### src/rtl/xnor_pop_scheduler.sv
// xnor_pop_scheduler
// Drives one time-multiplexed binary neuron over a single XNOR-popcount slice.
// Each accepted start walks the chunk addresses 0..NUM_CHUNKS-1, one per cycle.
// It accumulates the popcount that returns one cycle later for each chunk.
// The final total is compared against the threshold captured at start.
// The result is published with a one-cycle done pulse.

module xnor_pop_scheduler #(
    parameter int CHUNK      = 64,
    parameter int NUM_CHUNKS = 9,
    parameter int POP_W      = $clog2(CHUNK + 1),
    parameter int ACC_W      = $clog2(CHUNK * NUM_CHUNKS + 1),
    parameter int IDX_W      = (NUM_CHUNKS > 1) ? $clog2(NUM_CHUNKS) : 1
) (
    input  logic             clk,
    input  logic             rst,
    input  logic             start,
    input  logic [ACC_W-1:0] threshold,
    output logic             busy,
    output logic             rd_en,
    output logic [IDX_W-1:0] rd_addr,
    input  logic [POP_W-1:0] pop_in,
    output logic             done,
    output logic [ACC_W-1:0] acc_out,
    output logic             bit_out
);

    typedef enum logic [1:0] {
        IDLE  = 2'd0,
        RUN   = 2'd1,
        DRAIN = 2'd2
    } state_t;

    localparam logic [IDX_W-1:0] LAST_IDX = IDX_W'(NUM_CHUNKS - 1);
    localparam logic [IDX_W-1:0] IDX_ONE  = IDX_W'(1);

    state_t           state;
    logic [ACC_W-1:0] acc;
    logic [ACC_W-1:0] thr_latched;
    logic [ACC_W-1:0] acc_sum;
    logic [IDX_W-1:0] idx;
    logic             vld;

    // The chunk index register doubles as the read address; it is only non-zero during RUN
    assign rd_addr = idx;

    // Running total including the popcount currently presented by the datapath
    always_comb begin
        acc_sum = acc + ACC_W'(pop_in);
    end

    // Control FSM, read-valid pipeline, accumulator and result registers
    always_ff @(posedge clk) begin
        if (rst) begin
            state       <= IDLE;
            busy        <= 1'b0;
            rd_en       <= 1'b0;
            done        <= 1'b0;
            bit_out     <= 1'b0;
            acc_out     <= '0;
            acc         <= '0;
            idx         <= '0;
            thr_latched <= '0;
            vld         <= 1'b0;
        end else begin
            done <= 1'b0;
            vld  <= rd_en;
            if (vld) begin
                acc <= acc_sum;
            end
            case (state)
                IDLE: begin
                    if (start) begin
                        thr_latched <= threshold;
                        acc         <= '0;
                        idx         <= '0;
                        rd_en       <= 1'b1;
                        busy        <= 1'b1;
                        state       <= RUN;
                    end
                end
                RUN: begin
                    if (idx == LAST_IDX) begin
                        idx   <= '0;
                        rd_en <= 1'b0;
                        state <= DRAIN;
                    end else begin
                        idx <= idx + IDX_ONE;
                    end
                end
                DRAIN: begin
                    acc_out <= acc_sum;
                    bit_out <= (acc_sum >= thr_latched);
                    done    <= 1'b1;
                    busy    <= 1'b0;
                    state   <= IDLE;
                end
                default: begin
                    rd_en <= 1'b0;
                    busy  <= 1'b0;
                    idx   <= '0;
                    state <= IDLE;
                end
            endcase
        end
    end

endmodule

### config.mk
export PLATFORM = asap7
export DESIGN_NAME = xnor_pop_scheduler
export DESIGN_NICKNAME = d
export VERILOG_FILES = /design/src/rtl/xnor_pop_scheduler.sv
export SDC_FILE = /design/constraint.sdc
export NUM_CORES = 1
export LEC_CHECK = 0
export ABC_AREA = 1
export ABC_CLOCK_PERIOD_IN_PS = 401
export BUFFER_PORTS_ARGS = -buffer_cell BUFx2_ASAP7_75t_R
export CORE_MARGIN = 3
export CORE_UTILIZATION = 50
export CORNER = TC
export CTS_CLUSTER_SIZE = 12
export DETAILED_ROUTE_END_ITERATION = 7
export HOLD_SLACK_MARGIN = 15.0
export PLACE_DENSITY_LB_ADDON = 0.3
export SETUP_SLACK_MARGIN = 15.0
export SLEW_MARGIN = 20
export SYNTH_ARGS = -nofsm -noshare
export SYNTH_HDL_FRONTEND = slang
export SYNTH_SLANG_ARGS = --single-unit
### constraint.sdc
# times in ps, capacitances in fF
create_clock -name clk -period 401 [get_ports clk]
set_input_delay 60.15 -clock clk [delete_from_list [all_inputs] [get_ports clk]]
set_output_delay 60.15 -clock clk [all_outputs]
set_load 10 [all_outputs]
[Word-level counts from Yosys, hierarchy flattened]
Index checks and enable logic that the tools add are counted.
Storage, ports and cells
  register bits: 41
  input port bits: 20
  output and inout bits: 18
  logic and storage cells: 40
Operators by class
  $add $sub $neg: 2
  $lt $le $gt $ge: 1
  equal/unequal tests: 5
  multiplexer cells: 14
  bitwise operators: 2
  reduce and logical (&&, ||, !) cells: 6
Operator list (count)
  $mux 10: 3
  $pmux 4 s3: 1
  $add 10x7->10: 1
  $ge 10x10->1: 1
  $mux 4: 2
  $reduce_and 2->1: 4
  $add 4x1->4 const B: 1
  $eq 4x4->1 const B: 1
  $mux 2: 2
  $ne 2x2->1 const B: 2
  $pmux 2 s2: 1
  $mux 1: 3
  $pmux 1 s3: 1
  $reduce_and 3->1: 1
  $eq 2x1->1 const B: 1
  $eq 2x2->1 const B: 1
  $logic_not 2->1: 1
  $not 1->1: 2
  $pmux 1 s2: 1

[Depth between registers and ports, before layout]
Gate-level depths: netlist (run 1).
  depth after elaboration: 4
  depth in mapped cells: 13
  mapped depth without buffers: 13

[Worst setup path before layout (run 1)]
OpenSTA, ideal clock, no wires.
  kind: register to register
  start: register acc[0]
  end: register bit_out
  setup time: 20.6 ps
  arrival time: 318.5 ps
  required time: 380.4 ps
  setup slack: 62.0 ps
  cell stages (with the launch flop): 13
  path buffers: 0
  cell sequence: DFFHQNx1 INVx1 NAND2x1 FAx1 NOR2x1 AO21x1 OAI21x1 OAI21x1 NOR2x1 NOR3x1 OAI21x1 NAND2x1 AOI21x1
Between the ends
  longest elaborated chain between the ends: 2
RTL lines
  start, declared: line 38  | logic [ACC_W-1:0] acc;
  start signal, assigned: line 69  | acc <= acc_sum;
  $add 10x7->10: line 49  | acc_sum = acc + ACC_W'(pop_in);
  net acc_sum[1]: line 40  | logic [ACC_W-1:0] acc_sum;
  $ge 10x10->1: line 93  | bit_out <= (acc_sum >= thr_latched);
  end signal, assigned: line 93
  end, declared: line 25  | output logic bit_out
The timed path passes the listed nets, and every way through them passes these cells.
A chain may end at the register's enable or synchronous reset.

[Worst setup path in the final report (run 1)]
Same ends and word-level chain as after synthesis.

==> results of run 1 <==
==> logic make-up after synthesis <==
kind of cell	count (synthesis)	synth area share, %
simple gates	81	21.4
xor+xnor	15	6.66
buf+inv	62	8.74
fa+ha+maj	1	0.559
flops	41	32.7
compound gates	98	29.9
==> area by class of cell <==
class                      count  share of cell area, %
clock buffer                   7                   1.66
clock inverter                 1                  0.247
inverter                      53                   5.85
multi-input combinational    195                   51.7
sequential                    41                   28.9
tap                           60                   4.23
timing repair buffer          42                   7.43
==> worst min path at each step <==
| stage | start | endpoint | slack, ps | cells after the start |
|---|---|---|---|---|
| 2_1_floorplan | rd_en | vld | 55 | 1 |
| 3_3_place_gp | rd_en | vld | 57 | 1 |
| 3_5_place_dp | rd_en | vld | 58 | 1 |
| 4_1_cts | threshold[1] | thr_latched[1] | 15 | 2 |
| 5_1_grt | threshold[6] | thr_latched[6] | 15 | 2 |
| 6_report | threshold[9] | thr_latched[9] | 17 | 2 |
==> cell usage after synthesis (4+ instances only) <==
master and number:
INVx1_ASAP7_75t_R 47, DFFHQNx1_ASAP7_75t_R 41, NOR2x1_ASAP7_75t_R 32, AOI21x1_ASAP7_75t_R 29, NAND2x1_ASAP7_75t_R 26, AO21x1_ASAP7_75t_R 20
OAI21x1_ASAP7_75t_R 20, OA21x2_ASAP7_75t_R 12, AO22x1_ASAP7_75t_R 10, XOR2x2_ASAP7_75t_R 10, AND3x1_ASAP7_75t_R 7, BUFx2_ASAP7_75t_R 7
INVx2_ASAP7_75t_R 5, NAND3x1_ASAP7_75t_R 5, AND2x2_ASAP7_75t_R 4
==> metrics by stage <==
step,utilization [%],instances,hold slack (ps),total power [W],instance area (um2)
after floorplan,-,298,54.7,0.000186,36.5
after global placement,58.7,387,56.8,0.000194,40.3
after detailed placement,58.7,387,58.0,0.000195,40.3
after CTS,59.8,395,15.3,0.000262,41.1
after global routing,60.3,399,15.2,0.000269,41.4
final,60.3,399,17.1,0.000261,41.4
==> sequential cells by signal, summed over array words and instances, names as in the netlist, 2 cells and up <==
register,flops
acc,10
state,2
rd_addr,4
acc_out,10
thr_latched,10
==> power groups by stage <==
stage	registers [W]	logic [W]	clock network, W
6_report	0.000131	0.0000585	0.0000715
5_1_grt	0.000132	0.0000616	0.0000755
4_1_cts	0.000132	0.0000581	0.0000720
3_5_place_dp	0.000137	0.0000579	0
3_3_place_gp	0.000137	0.0000575	0
2_1_floorplan	0.000136	0.0000504	0
==> critical path: stages, from the launching register on <==
cell and delay, ps:
DFFHQNx1_ASAP7_75t_R 64, INVx1_ASAP7_75t_R 20, NAND2x1_ASAP7_75t_R 24, FAx1_ASAP7_75t_R 91, NOR2x1_ASAP7_75t_R 27, AO21x1_ASAP7_75t_R 28
OAI21x1_ASAP7_75t_R 15, OAI21x1_ASAP7_75t_R 14, NOR2x1_ASAP7_75t_R 14, NOR3x1_ASAP7_75t_R 14, OAI21x1_ASAP7_75t_R 15, NAND2x1_ASAP7_75t_R 12
AOI21x1_ASAP7_75t_R 12
==> layer usage <==
| metal | vias to the layer above | GRT usage (%) | wire length (um) |
|---|---|---|---|
| M1 | 1041 | - | - |
| M2 | 1322 | 9.09 | 292 |
| M3 | 90 | 7.73 | 325 |
| M4 | 25 | 1.92 | 65 |
| M5 | 0 | 1.06 | 24 |
| M6 | 0 | 0 | 0 |
| M7 | - | 0 | 0 |
==> repair_timing <==
action,in CTS,in global routing
resized for setup,0,0
hold buffers,0,4
endpoints found under the hold margin,0,4
==> qor_table.md, run 1 <==
| Parameter | Value | Unit |
|:---|:---|:---|
| Count of buffers added by post-CTS timing repair for setup | 0 | - |
| Number of buffers on the longest clock path | 2 | - |
| Via density per instance | 6.21 | - |
| GRT overflow | 0 | - |
| Height of the chip | 14.5 | um |
| Number of design rule violations left after detail routing | 0 | - |
| Fraction of power spent switching nets | 31.9 | % |
| ANT nets after route | 0 | - |
| Reg-to-reg endpoint | bit_out | - |
| Capture point of the worst path | bit_out | - |
| Max frequency | 2790 | MHz |
| Max-slew headroom at the worst pin | 63.6 | % |
| Post-layout nets | 359 | - |
| Total global routing track utilization | 4.08 | % |
| Layout fillers | 375 | - |
| Final number of hold-violating endpoints | 0 | - |
| Worst Path Required | 450 | ps |
| Area contributors post-synth | DFFHQNx1_ASAP7_75t_R 33%, AOI21x1_ASAP7_75t_R 9.3%, NOR2x1_ASAP7_75t_R 7.7% | - |
| Share of cells above drive strength 1 | 26.8 | % |
| Cells after Synth | 298 | - |
| P_int | 0.000178 | W |
| Effective utilization at floorplan | 53.2 | % |
| Post-synthesis async set-or-reset flop share | 0 | % |
| Yosys warning total | 1 | - |
| CP startpoint kind | register | - |
| Syn Std Cell Area | 36.5 | um2 |
| Power share of the combinational group | 22.4 | % |
| Area share of the leading cell type in the synthesized netlist | 32.7 | % |
| Via count of the routed design | 2478 | - |
| Antenna cells | 0 | - |
| Clock Power Share | 27.3 | % |
| Setup repair after global routing missed its margin | false | - |
| Later-pin clock latency in the skew report | 57 | ps |
| Sequential cell area | 12.0 | um2 |
| Die area | 212 | um2 |
| Most common cell after layout, fill and taps aside | INVx1_ASAP7_75t_R | - |
| Via count of the first global-routing pass | 2320 | - |
| LEAKAGE | 34.8 | nW |
| Pin count of the biggest net entering global routing | 16 | - |
| Count of input and output buffers | 37 | - |
| Worst clock skew on the final layout | 7.04 | ps |
| Routability cong. | 0.554 | - |
| DRT Pass-1 Iters | 4 | - |
| Detailed-placement wirelength estimate | 571 | um |
| Total Routed Length | 708 | um |
| Peak supply drop | 0.00164 | V |
| Max Fanout on Critical Path | 4 | - |
| Tmin final | 359 | ps |
| Worst hold-check path type | input port to register | - |
| CTS Buf Count | 5 | - |
| Relative contribution of sequential cells to total power | 50.3 | % |
| Average detailed-routed wire length per instance | 1.77 | um |
| Deepest level of the CTS H-tree | 2 | - |
| First-pass GRT wire length | 1.12 | mm |
| CTS tree | built | - |
| Count of final setup violators | 0 | - |
| Final Max Tran Viols | 0 | - |
| Sequential cell area fraction in the yosys report | 32.7 | % |
| Worst R2R Start | acc[0] | - |
| Startpoint of the worst setup timing path | acc[0] | - |
| Number of violations reported at the end of detailed-routing iteration 0 | 26 | - |
| Transition time at the pin with the least slew margin | 117 | ps |
| Cell type contributing the most total cell area after synthesis | DFFHQNx1_ASAP7_75t_R | - |
| Area of combinational cells with multiple inputs | 21.4 | um2 |
| Register-to-Register Setup Slack | 42 | ps |
| Post-synthesis register bit count | 41 | - |
| Chip Width | 14.5 | um |
| Clock slew at reported path FFs | 42 | ps |
| Post-synth cell types | 31 | - |
| Number of core rows | 30 | - |
| Core Footprint | 68.7 | um2 |
| Mean area per synthesized cell | 0.123 | um2 |
| Post-route worst setup slack | 42.2 | ps |
| Worst Path Arrival | 408 | ps |
| Fraction of the cycle the final worst path needs | 89.5 | % |
| Max-Cap Viols | 0 | - |
| Setup Slack @ Placement | 29.8 | ps |
| Primary flip-flop cell chosen by synthesis mapping | DFFHQNx1_ASAP7_75t_R | - |
| Power per cell area | 6320 | nW/um2 |
| Buffer cell driving the clock tree root | BUFx2_ASAP7_75t_R | - |
| Number of nets in the synthesized netlist | 319 | - |
| Accumulated negative setup slack | 0 | ps |
| Outcome | finished clean | - |
| Worst reg2reg path depth | 12 | - |
| I/O pin cnt | 38 | - |
| CTS Sinks | 41 | - |
| Most frequent cells in the layout | 47 x INVx1_ASAP7_75t_R, 46 x BUFx2_ASAP7_75t_R, 41 x DFFHQNx1_ASAP7_75t_R | - |
| Type of destination of the critical path | register | - |
| Critical path type | register to register | - |
| Area overhead of the layout relative to synthesis | 13.2 | % |
| Switching power total | 0.0000833 | W |
Power figures use the tool's default switching activity.
==> run 2: changes to the inputs <==
CORE_ASPECT_RATIO = 0.6   (was default)
==> qor_table.md, run 2 (synthesized netlist as in run 1, its figures left out) <==
| Parameter | Value | Unit | Delta |
|:---|:---|:---|:---|
| Worst Path Arrival | 405 | ps | was 408 ps |
| Routability cong. | 0.555 | - | was 0.554 |
| Cell type with the highest occurrence count on the critical path | OAI21x1_ASAP7_75t_R | - | unchanged |
| CP bufs+invs | 1 | - | unchanged |
| Worst R2R Start | acc[0] | - | unchanged |
| First-pass GRT wire length | 1.17 | mm | was 1.12 mm |
| CP startpoint kind | register | - | unchanged |
| Area overhead of the layout relative to synthesis | 11.8 | % | was 13.2% |
| Total placed instance area | 39.9 | um2 | was 40.3 um2 |
| Post-route worst setup slack | 44.2 | ps | was 42.2 ps |
| Average detailed-routed wire length per instance | 1.93 | um | was 1.77 um |
| Biggest regs | acc (10), acc_out (10), thr_latched (10) | - | unchanged |
| CTS tree | built | - | unchanged |
| Buffer cell driving the clock tree root | BUFx4_ASAP7_75t_R | - | was BUFx2_ASAP7_75t_R |
| Worst Path Required | 449 | ps | was 450 ps |
| Number of buffers on the longest clock path | 2 | - | unchanged |
| Most common cell after layout, fill and taps aside | INVx1_ASAP7_75t_R | - | unchanged |
| Clock slew at reported path FFs | 26 | ps | was 42 ps |
| ANT nets after route | 0 | - | unchanged |
| Cell depth of the worst hold path | 2 | - | unchanged |
| Most frequent cells in the layout | 47 x INVx1_ASAP7_75t_R, 41 x DFFHQNx1_ASAP7_75t_R, 37 x BUFx2_ASAP7_75t_R | - | was 47 x INVx1_ASAP7_75t_R, 46 x BUFx2_ASAP7_75t_R, 41 x DFFHQNx1_ASAP7_75t_R |
| Reg-to-reg endpoint | bit_out | - | unchanged |
| Peak supply drop | 0.00426 | V | was 0.00164 V |
| LEAKAGE | 34.7 | nW | was 34.8 nW |
| Fraction of the cycle the final worst path needs | 89.0 | % | was 89.5% |
| Worst reg2reg path depth | 12 | - | unchanged |
| Core Footprint | 68.1 | um2 | was 68.7 um2 |
| Power per cell area | 6690 | nW/um2 | was 6320 nW/um2 |
| Max frequency | 2800 | MHz | was 2790 MHz |
| Accumulated negative setup slack | 0 | ps | unchanged |
| Later-pin clock latency in the skew report | 58 | ps | was 57 ps |
| Count of buffers added by post-CTS timing repair for setup | 0 | - | unchanged |
| Hold buffers post-CTS | 0 | - | unchanged |
| Chip Width | 17.0 | um | was 14.5 um |
| Setup repair after global routing missed its margin | false | - | unchanged |
| Antenna cells | 0 | - | unchanged |
| Critical-path cell list | INVx1 -> NAND2x1 -> FAx1 -> NOR2x1 -> AO21x1 -> OAI21x1 -> OAI21x1 -> NOR2x1 -> NOR3x1 -> OAI21x1 -> NAND2x1 -> AOI21x1 | - | unchanged |
| CTS Sinks | 41 | - | unchanged |
| Via count of the routed design | 2486 | - | was 2478 |
| Total Routed Length | 737 | um | was 708 um |
| P_int | 0.000191 | W | was 0.000178 W |
| Height of the chip | 12.6 | um | was 14.5 um |
| Transition time at the pin with the least slew margin | 119 | ps | was 117 ps |
| Type of destination of the critical path | register | - | unchanged |
| Source of the worst hold timing path | threshold[1] | - | was threshold[9] |
| GRT overflow | 0 | - | unchanged |
| I/O pin cnt | 38 | - | unchanged |
| Count of final setup violators | 0 | - | unchanged |
| Share of cells above drive strength 1 | 26.0 | % | was 26.8% |
| Max-slew headroom at the worst pin | 62.8 | % | was 63.6% |
| Max-Cap Viols | 0 | - | unchanged |
| Relative contribution of sequential cells to total power | 48.3 | % | was 50.3% |
| Detailed-placement wirelength estimate | 612 | um | was 571 um |
| Cell at the slowest stage of the critical path | FAx1_ASAP7_75t_R | - | unchanged |
| Worst clock skew on the final layout | 3.59 | ps | was 7.04 ps |
| Pin count of the biggest net entering global routing | 16 | - | unchanged |
| Post-Place Cells | 373 | - | was 387 |
| Tmin final | 357 | ps | was 359 ps |
| Final cell area excluding filler cells | 40.8 | um2 | was 41.4 um2 |
| Final number of hold-violating endpoints | 0 | - | unchanged |
| Cells resized by post-CTS repair | 0 | - | unchanged |
| Post-Layout Cell Count | 381 | - | was 399 |
| Switching power total | 0.0000823 | W | was 0.0000833 W |
| Die area | 215 | um2 | was 212 um2 |
| Clock Power Share | 30.4 | % | was 27.3% |
| Hold path endpoint | thr_latched[1] | - | was thr_latched[9] |
| Register-to-Register Setup Slack | 44 | ps | was 42 ps |
| Number of design rule violations left after detail routing | 0 | - | unchanged |
| Post-layout nets | 355 | - | was 359 |
| Maximum cell stage delay along the critical path | 91 | ps | about the same |
| Number of violations reported at the end of detailed-routing iteration 0 | 12 | - | was 26 |
| Total global routing track utilization | 4.22 | % | was 4.08% |
| Worst hold-check path type | input port to register | - | unchanged |
| Critical path type | register to register | - | unchanged |
| Number of core rows | 23 | - | was 30 |
| Setup Slack @ Placement | 32.9 | ps | was 29.8 ps |
| Via count of the first global-routing pass | 2291 | - | was 2320 |
| Max Fanout on Critical Path | 4 | - | unchanged |
| Outcome | finished clean | - | unchanged |
| Final Max Tran Viols | 0 | - | unchanged |
| CTS Buf Count | 5 | - | unchanged |
| Via density per instance | 6.52 | - | was 6.21 |
| Count of input and output buffers | 37 | - | unchanged |
| DRT Pass-1 Iters | 4 | - | unchanged |
| Fraction of power spent switching nets | 30.1 | % | was 31.9% |
| Family with the most delay on the worst path | adder cells | - | unchanged |
| Effective utilization at floorplan | 53.7 | % | was 53.2% |
| Deepest level of the CTS H-tree | 2 | - | unchanged |
| Power share of the combinational group | 21.3 | % | was 22.4% |
-- run 2: changes by cell type in the layout (fill, tap and decap cells not counted) --
cell,change
BUFx4f_ASAP7_75t_R,+1
INVx5_ASAP7_75t_R,-1
BUFx2_ASAP7_75t_R,-9
BUFx4_ASAP7_75t_R,+5
-- run 2: worst max-delay path by stage --
stage              start       to  slack, ps  cells after the start
6_report          acc[0]  bit_out         44                     12
3_3_place_gp   pop_in[0]  bit_out         35                     12
2_1_floorplan     acc[0]  bit_out         62                     12
3_5_place_dp   pop_in[0]  bit_out         33                     12
5_1_grt           acc[0]  bit_out         31                     12
4_1_cts           acc[0]  bit_out         45                     12
-- run 2: worst register-to-register path, stage delays in order (launching register included) --
cell,delay [ps]
DFFHQNx1_ASAP7_75t_R,60
INVx1_ASAP7_75t_R,20
NAND2x1_ASAP7_75t_R,23
FAx1_ASAP7_75t_R,92
NOR2x1_ASAP7_75t_R,27
AO21x1_ASAP7_75t_R,27
OAI21x1_ASAP7_75t_R,15
OAI21x1_ASAP7_75t_R,15
NOR2x1_ASAP7_75t_R,15
NOR3x1_ASAP7_75t_R,14
OAI21x1_ASAP7_75t_R,16
NAND2x1_ASAP7_75t_R,13
AOI21x1_ASAP7_75t_R,12
-- run 2: cell type report --
class | instances | area (um2)
tap | 46 | 1.34
clock buffer | 8 | 0.948
inverter | 53 | 2.42
fill | 379 | 27.2
timing repair buffer | 38 | 2.78
multi-input combinational | 195 | 21.4
sequential | 41 | 12.0
-- run 2: through the flow --
step,utilization (%),hold slack (ps),total power (W)
finish,60.0,19.3,0.000273
CTS,60.0,18.8,0.000274
global route,60.0,15.3,0.000281
global placement,58.6,56.9,0.000195
floorplan,-,54.7,0.000186
detailed placement,58.6,57.1,0.000195
-- run 2: per-layer routing --
| layer | vias to the layer above | track usage, % | wire length, um |
|---|---|---|---|
| M7 | - | 0 | 0 |
| M6 | 0 | 0 | 0 |
| M5 | 0 | 1.01 | 23 |
| M4 | 28 | 2.24 | 83 |
| M3 | 130 | 6.81 | 296 |
| M2 | 1297 | 10.6 | 334 |
| M1 | 1031 | - | - |
-- run 2: power groups by stage --
stage | sequential [W] | clock (W) | combinational [W]
2_1_floorplan | 0.000136 | 0 | 0.0000504
3_3_place_gp | 0.000137 | 0 | 0.0000578
3_5_place_dp | 0.000137 | 0 | 0.0000583
4_1_cts | 0.000132 | 0.0000836 | 0.0000584
5_1_grt | 0.000132 | 0.0000872 | 0.0000611
6_report | 0.000132 | 0.0000832 | 0.0000582
==> run 3: changes to the inputs <==
CORE_UTILIZATION = 55   (was 50)
==> qor_table.md, run 3 (synthesized netlist as in run 1, its figures left out) <==
| Parameter | Value | Unit | Delta |
|:---|:---|:---|:---|
| CTS tree | built | - | unchanged |
| Critical-path cell list | INVx1 -> NAND2x1 -> FAx1 -> NOR2x1 -> AO21x1 -> OAI21x1 -> OAI21x1 -> NOR2x1 -> NOR3x1 -> OAI21x1 -> NAND2x1 -> AOI21x1 | - | unchanged |
| Worst R2R Start | acc[0] | - | unchanged |
| Pin count of the biggest net entering global routing | 16 | - | unchanged |
| Worst Path Required | 444 | ps | was 449 ps |
| Worst hold-check path type | input port to register | - | unchanged |
| Routability cong. | 0.547 | - | was 0.555 |
| Tmin final | 363 | ps | was 357 ps |
| Reg-to-reg endpoint | bit_out | - | unchanged |
| Accumulated negative setup slack | 0 | ps | unchanged |
| Number of buffers on the longest clock path | 2 | - | unchanged |
| Share of the core filled with cells in the final layout | 66.4 | % | was 60.0% |
| Post-layout nets | 364 | - | was 355 |
| Worst Path Arrival | 406 | ps | was 405 ps |
| GRT overflow | 0 | - | unchanged |
| Max-Cap Viols | 0 | - | unchanged |
| Clock Power Share | 27.4 | % | was 30.4% |
| Detailed-placement wirelength estimate | 600 | um | was 612 um |
| Peak supply drop | 0.00349 | V | was 0.00426 V |
| Max Fanout on Critical Path | 4 | - | unchanged |
| DRT Pass-1 Iters | 3 | - | was 4 |
| M3 wire length | 297 | um | was 296 um |
| CP startpoint kind | register | - | unchanged |
| Core Footprint | 62.2 | um2 | was 68.1 um2 |
| Type of destination of the critical path | register | - | unchanged |
| CTS Buf Count | 5 | - | unchanged |
| Worst reg2reg path depth | 12 | - | unchanged |
| Via count of the routed design | 2520 | - | was 2486 |
| Average detailed-routed wire length per instance | 1.85 | um | was 1.93 um |
| Most frequent cells in the layout | 50 x BUFx2_ASAP7_75t_R, 47 x INVx1_ASAP7_75t_R, 41 x DFFHQNx1_ASAP7_75t_R | - | was 47 x INVx1_ASAP7_75t_R, 41 x DFFHQNx1_ASAP7_75t_R, 37 x BUFx2_ASAP7_75t_R |
| ANT nets after route | 0 | - | unchanged |
| CTS Sinks | 41 | - | unchanged |
| Cell depth of the worst hold path | 2 | - | unchanged |
| Final number of hold-violating endpoints | 0 | - | unchanged |
| Critical path type | register to register | - | unchanged |
| Total Routed Length | 718 | um | was 737 um |
| First-pass GRT wire length | 1.13 | mm | was 1.17 mm |
| Clock slew at reported path FFs | 38 | ps | was 26 ps |
| Via density per instance | 6.49 | - | was 6.52 |
| Max frequency | 2750 | MHz | was 2800 MHz |
| Antenna cells | 0 | - | unchanged |
| Worst clock skew on the final layout | 5.05 | ps | was 3.59 ps |
| Most common cell after layout, fill and taps aside | BUFx2_ASAP7_75t_R | - | was INVx1_ASAP7_75t_R |
| Biggest regs | acc (10), acc_out (10), thr_latched (10) | - | unchanged |
| Cell at the slowest stage of the critical path | FAx1_ASAP7_75t_R | - | unchanged |
| Transition time at the pin with the least slew margin | 115 | ps | was 119 ps |
| I/O pin cnt | 38 | - | unchanged |
| Hold path endpoint | thr_latched[9] | - | was thr_latched[1] |
| P_int | 0.000182 | W | was 0.000191 W |
| Power share of the combinational group | 22.7 | % | was 21.3% |
| Setup repair after global routing missed its margin | false | - | unchanged |
| Area overhead of the layout relative to synthesis | 13.1 | % | was 11.8% |
| Power per cell area | 6370 | nW/um2 | was 6690 nW/um2 |
| Switching power total | 0.0000814 | W | was 0.0000823 W |
| Cell type with the highest occurrence count on the critical path | OAI21x1_ASAP7_75t_R | - | unchanged |
| Count of input and output buffers | 37 | - | unchanged |
| Outcome | finished clean | - | unchanged |
| Number of design rule violations left after detail routing | 0 | - | unchanged |
| Fraction of power spent switching nets | 30.9 | % | was 30.1% |
| Total global routing track utilization | 4.33 | % | was 4.22% |
| Later-pin clock latency in the skew report | 56 | ps | was 58 ps |
| Maximum cell stage delay along the critical path | 93 | ps | was 91 ps |
| Buffer cell driving the clock tree root | BUFx2_ASAP7_75t_R | - | was BUFx4_ASAP7_75t_R |
| Wire length the detailed router placed on M2 | 314 | um | was 334 um |
| Fraction of the cycle the final worst path needs | 90.6 | % | was 89.0% |
| M4 wire len | 79 | um | was 83 um |
| Register-to-Register Setup Slack | 38 | ps | was 44 ps |
| Share of cells above drive strength 1 | 27.9 | % | was 26.0% |
| Height of the chip | 12.3 | um | was 12.6 um |
| Die area | 203 | um2 | was 215 um2 |
| Via count of the first global-routing pass | 2341 | - | was 2291 |
| LEAKAGE | 35.2 | nW | was 34.7 nW |
| Count of final setup violators | 0 | - | unchanged |
| Number of core rows | 22 | - | was 23 |
| Deepest level of the CTS H-tree | 2 | - | unchanged |
| Final Max Tran Viols | 0 | - | unchanged |
| Cells resized by post-CTS repair | 0 | - | unchanged |
| Chip Width | 16.5 | um | was 17.0 um |
| Source of the worst hold timing path | threshold[9] | - | was threshold[1] |
| Max-slew headroom at the worst pin | 64.2 | % | was 62.8% |
| Effective utilization at floorplan | 58.7 | % | was 53.7% |
| Relative contribution of sequential cells to total power | 49.9 | % | was 48.3% |
| Number of violations reported at the end of detailed-routing iteration 0 | 21 | - | was 12 |
==> run 3: per-layer routing <==
metal	track usage [%]	vias to the layer above	part of all wire, %
M6	0	0	0
M2	10.2	1344	44
M4	2.43	26	11
M3	7.29	102	41
M5	1.29	0	3.8
M7	0	-	0
M1	-	1048	-
==> run 3: final cells by class <==
type,count,area [um2]
well taps,44,1.28
repair buffers,47,3.46
clock buffers,8,0.802
multi-input cells,195,21.4
fillers,321,20.9
inverters,53,2.42
flip-flops and latches,41,12.0
==> run 3: worst max-delay path by stage <==
stage                     endpoint      start  slack [ps]
after global placement     bit_out  pop_in[0]          37
after detailed placement   bit_out  pop_in[0]          32
after global routing       bit_out     acc[0]          22
after floorplan            bit_out     acc[0]          62
after CTS                  bit_out     acc[0]          37
final                      bit_out     acc[0]          38
==> run 3: repair_timing <==
item | CTS | global route
endpoints found under the hold margin | 0 | 8
hold buffers | 0 | 8
setup buffers | 0 | 0
==> run 3: power groups by stage <==
stage          registers, W   logic, W  clock network [W]
6_report           0.000131  0.0000597          0.0000721
5_1_grt            0.000132  0.0000627          0.0000764
4_1_cts            0.000131  0.0000586          0.0000729
3_5_place_dp       0.000137  0.0000585                  0
3_3_place_gp       0.000137  0.0000580                  0
2_1_floorplan      0.000136  0.0000504                  0
==> run 3: critical path: cells and delay by family, from the launching register on <==
kind                     cells  cell delay (ps)
AND/OR/NAND/NOR              5               90
buffers and inverters        1               20
adder cells (fa/ha/maj)      1               93
flip-flops                   1               62
AO/OA/AOI/OAI                5               85
==> run 3: through the flow <==
stage / instances / cell area, um2 / total power, W / worst slack [ps] / hold slack [ps]
2_1_floorplan: 298 / 36.5 / 0.000186 / 62.0 / 54.7
3_3_place_gp: 372 / 39.9 / 0.000195 / 36.5 / 56.8
3_5_place_dp: 372 / 39.9 / 0.000195 / 31.6 / 56.5
4_1_cts: 380 / 40.7 / 0.000263 / 37.4 / 15.2
5_1_grt: 388 / 41.3 / 0.000271 / 21.6 / 15.3
6_report: 388 / 41.3 / 0.000263 / 37.6 / 19.0
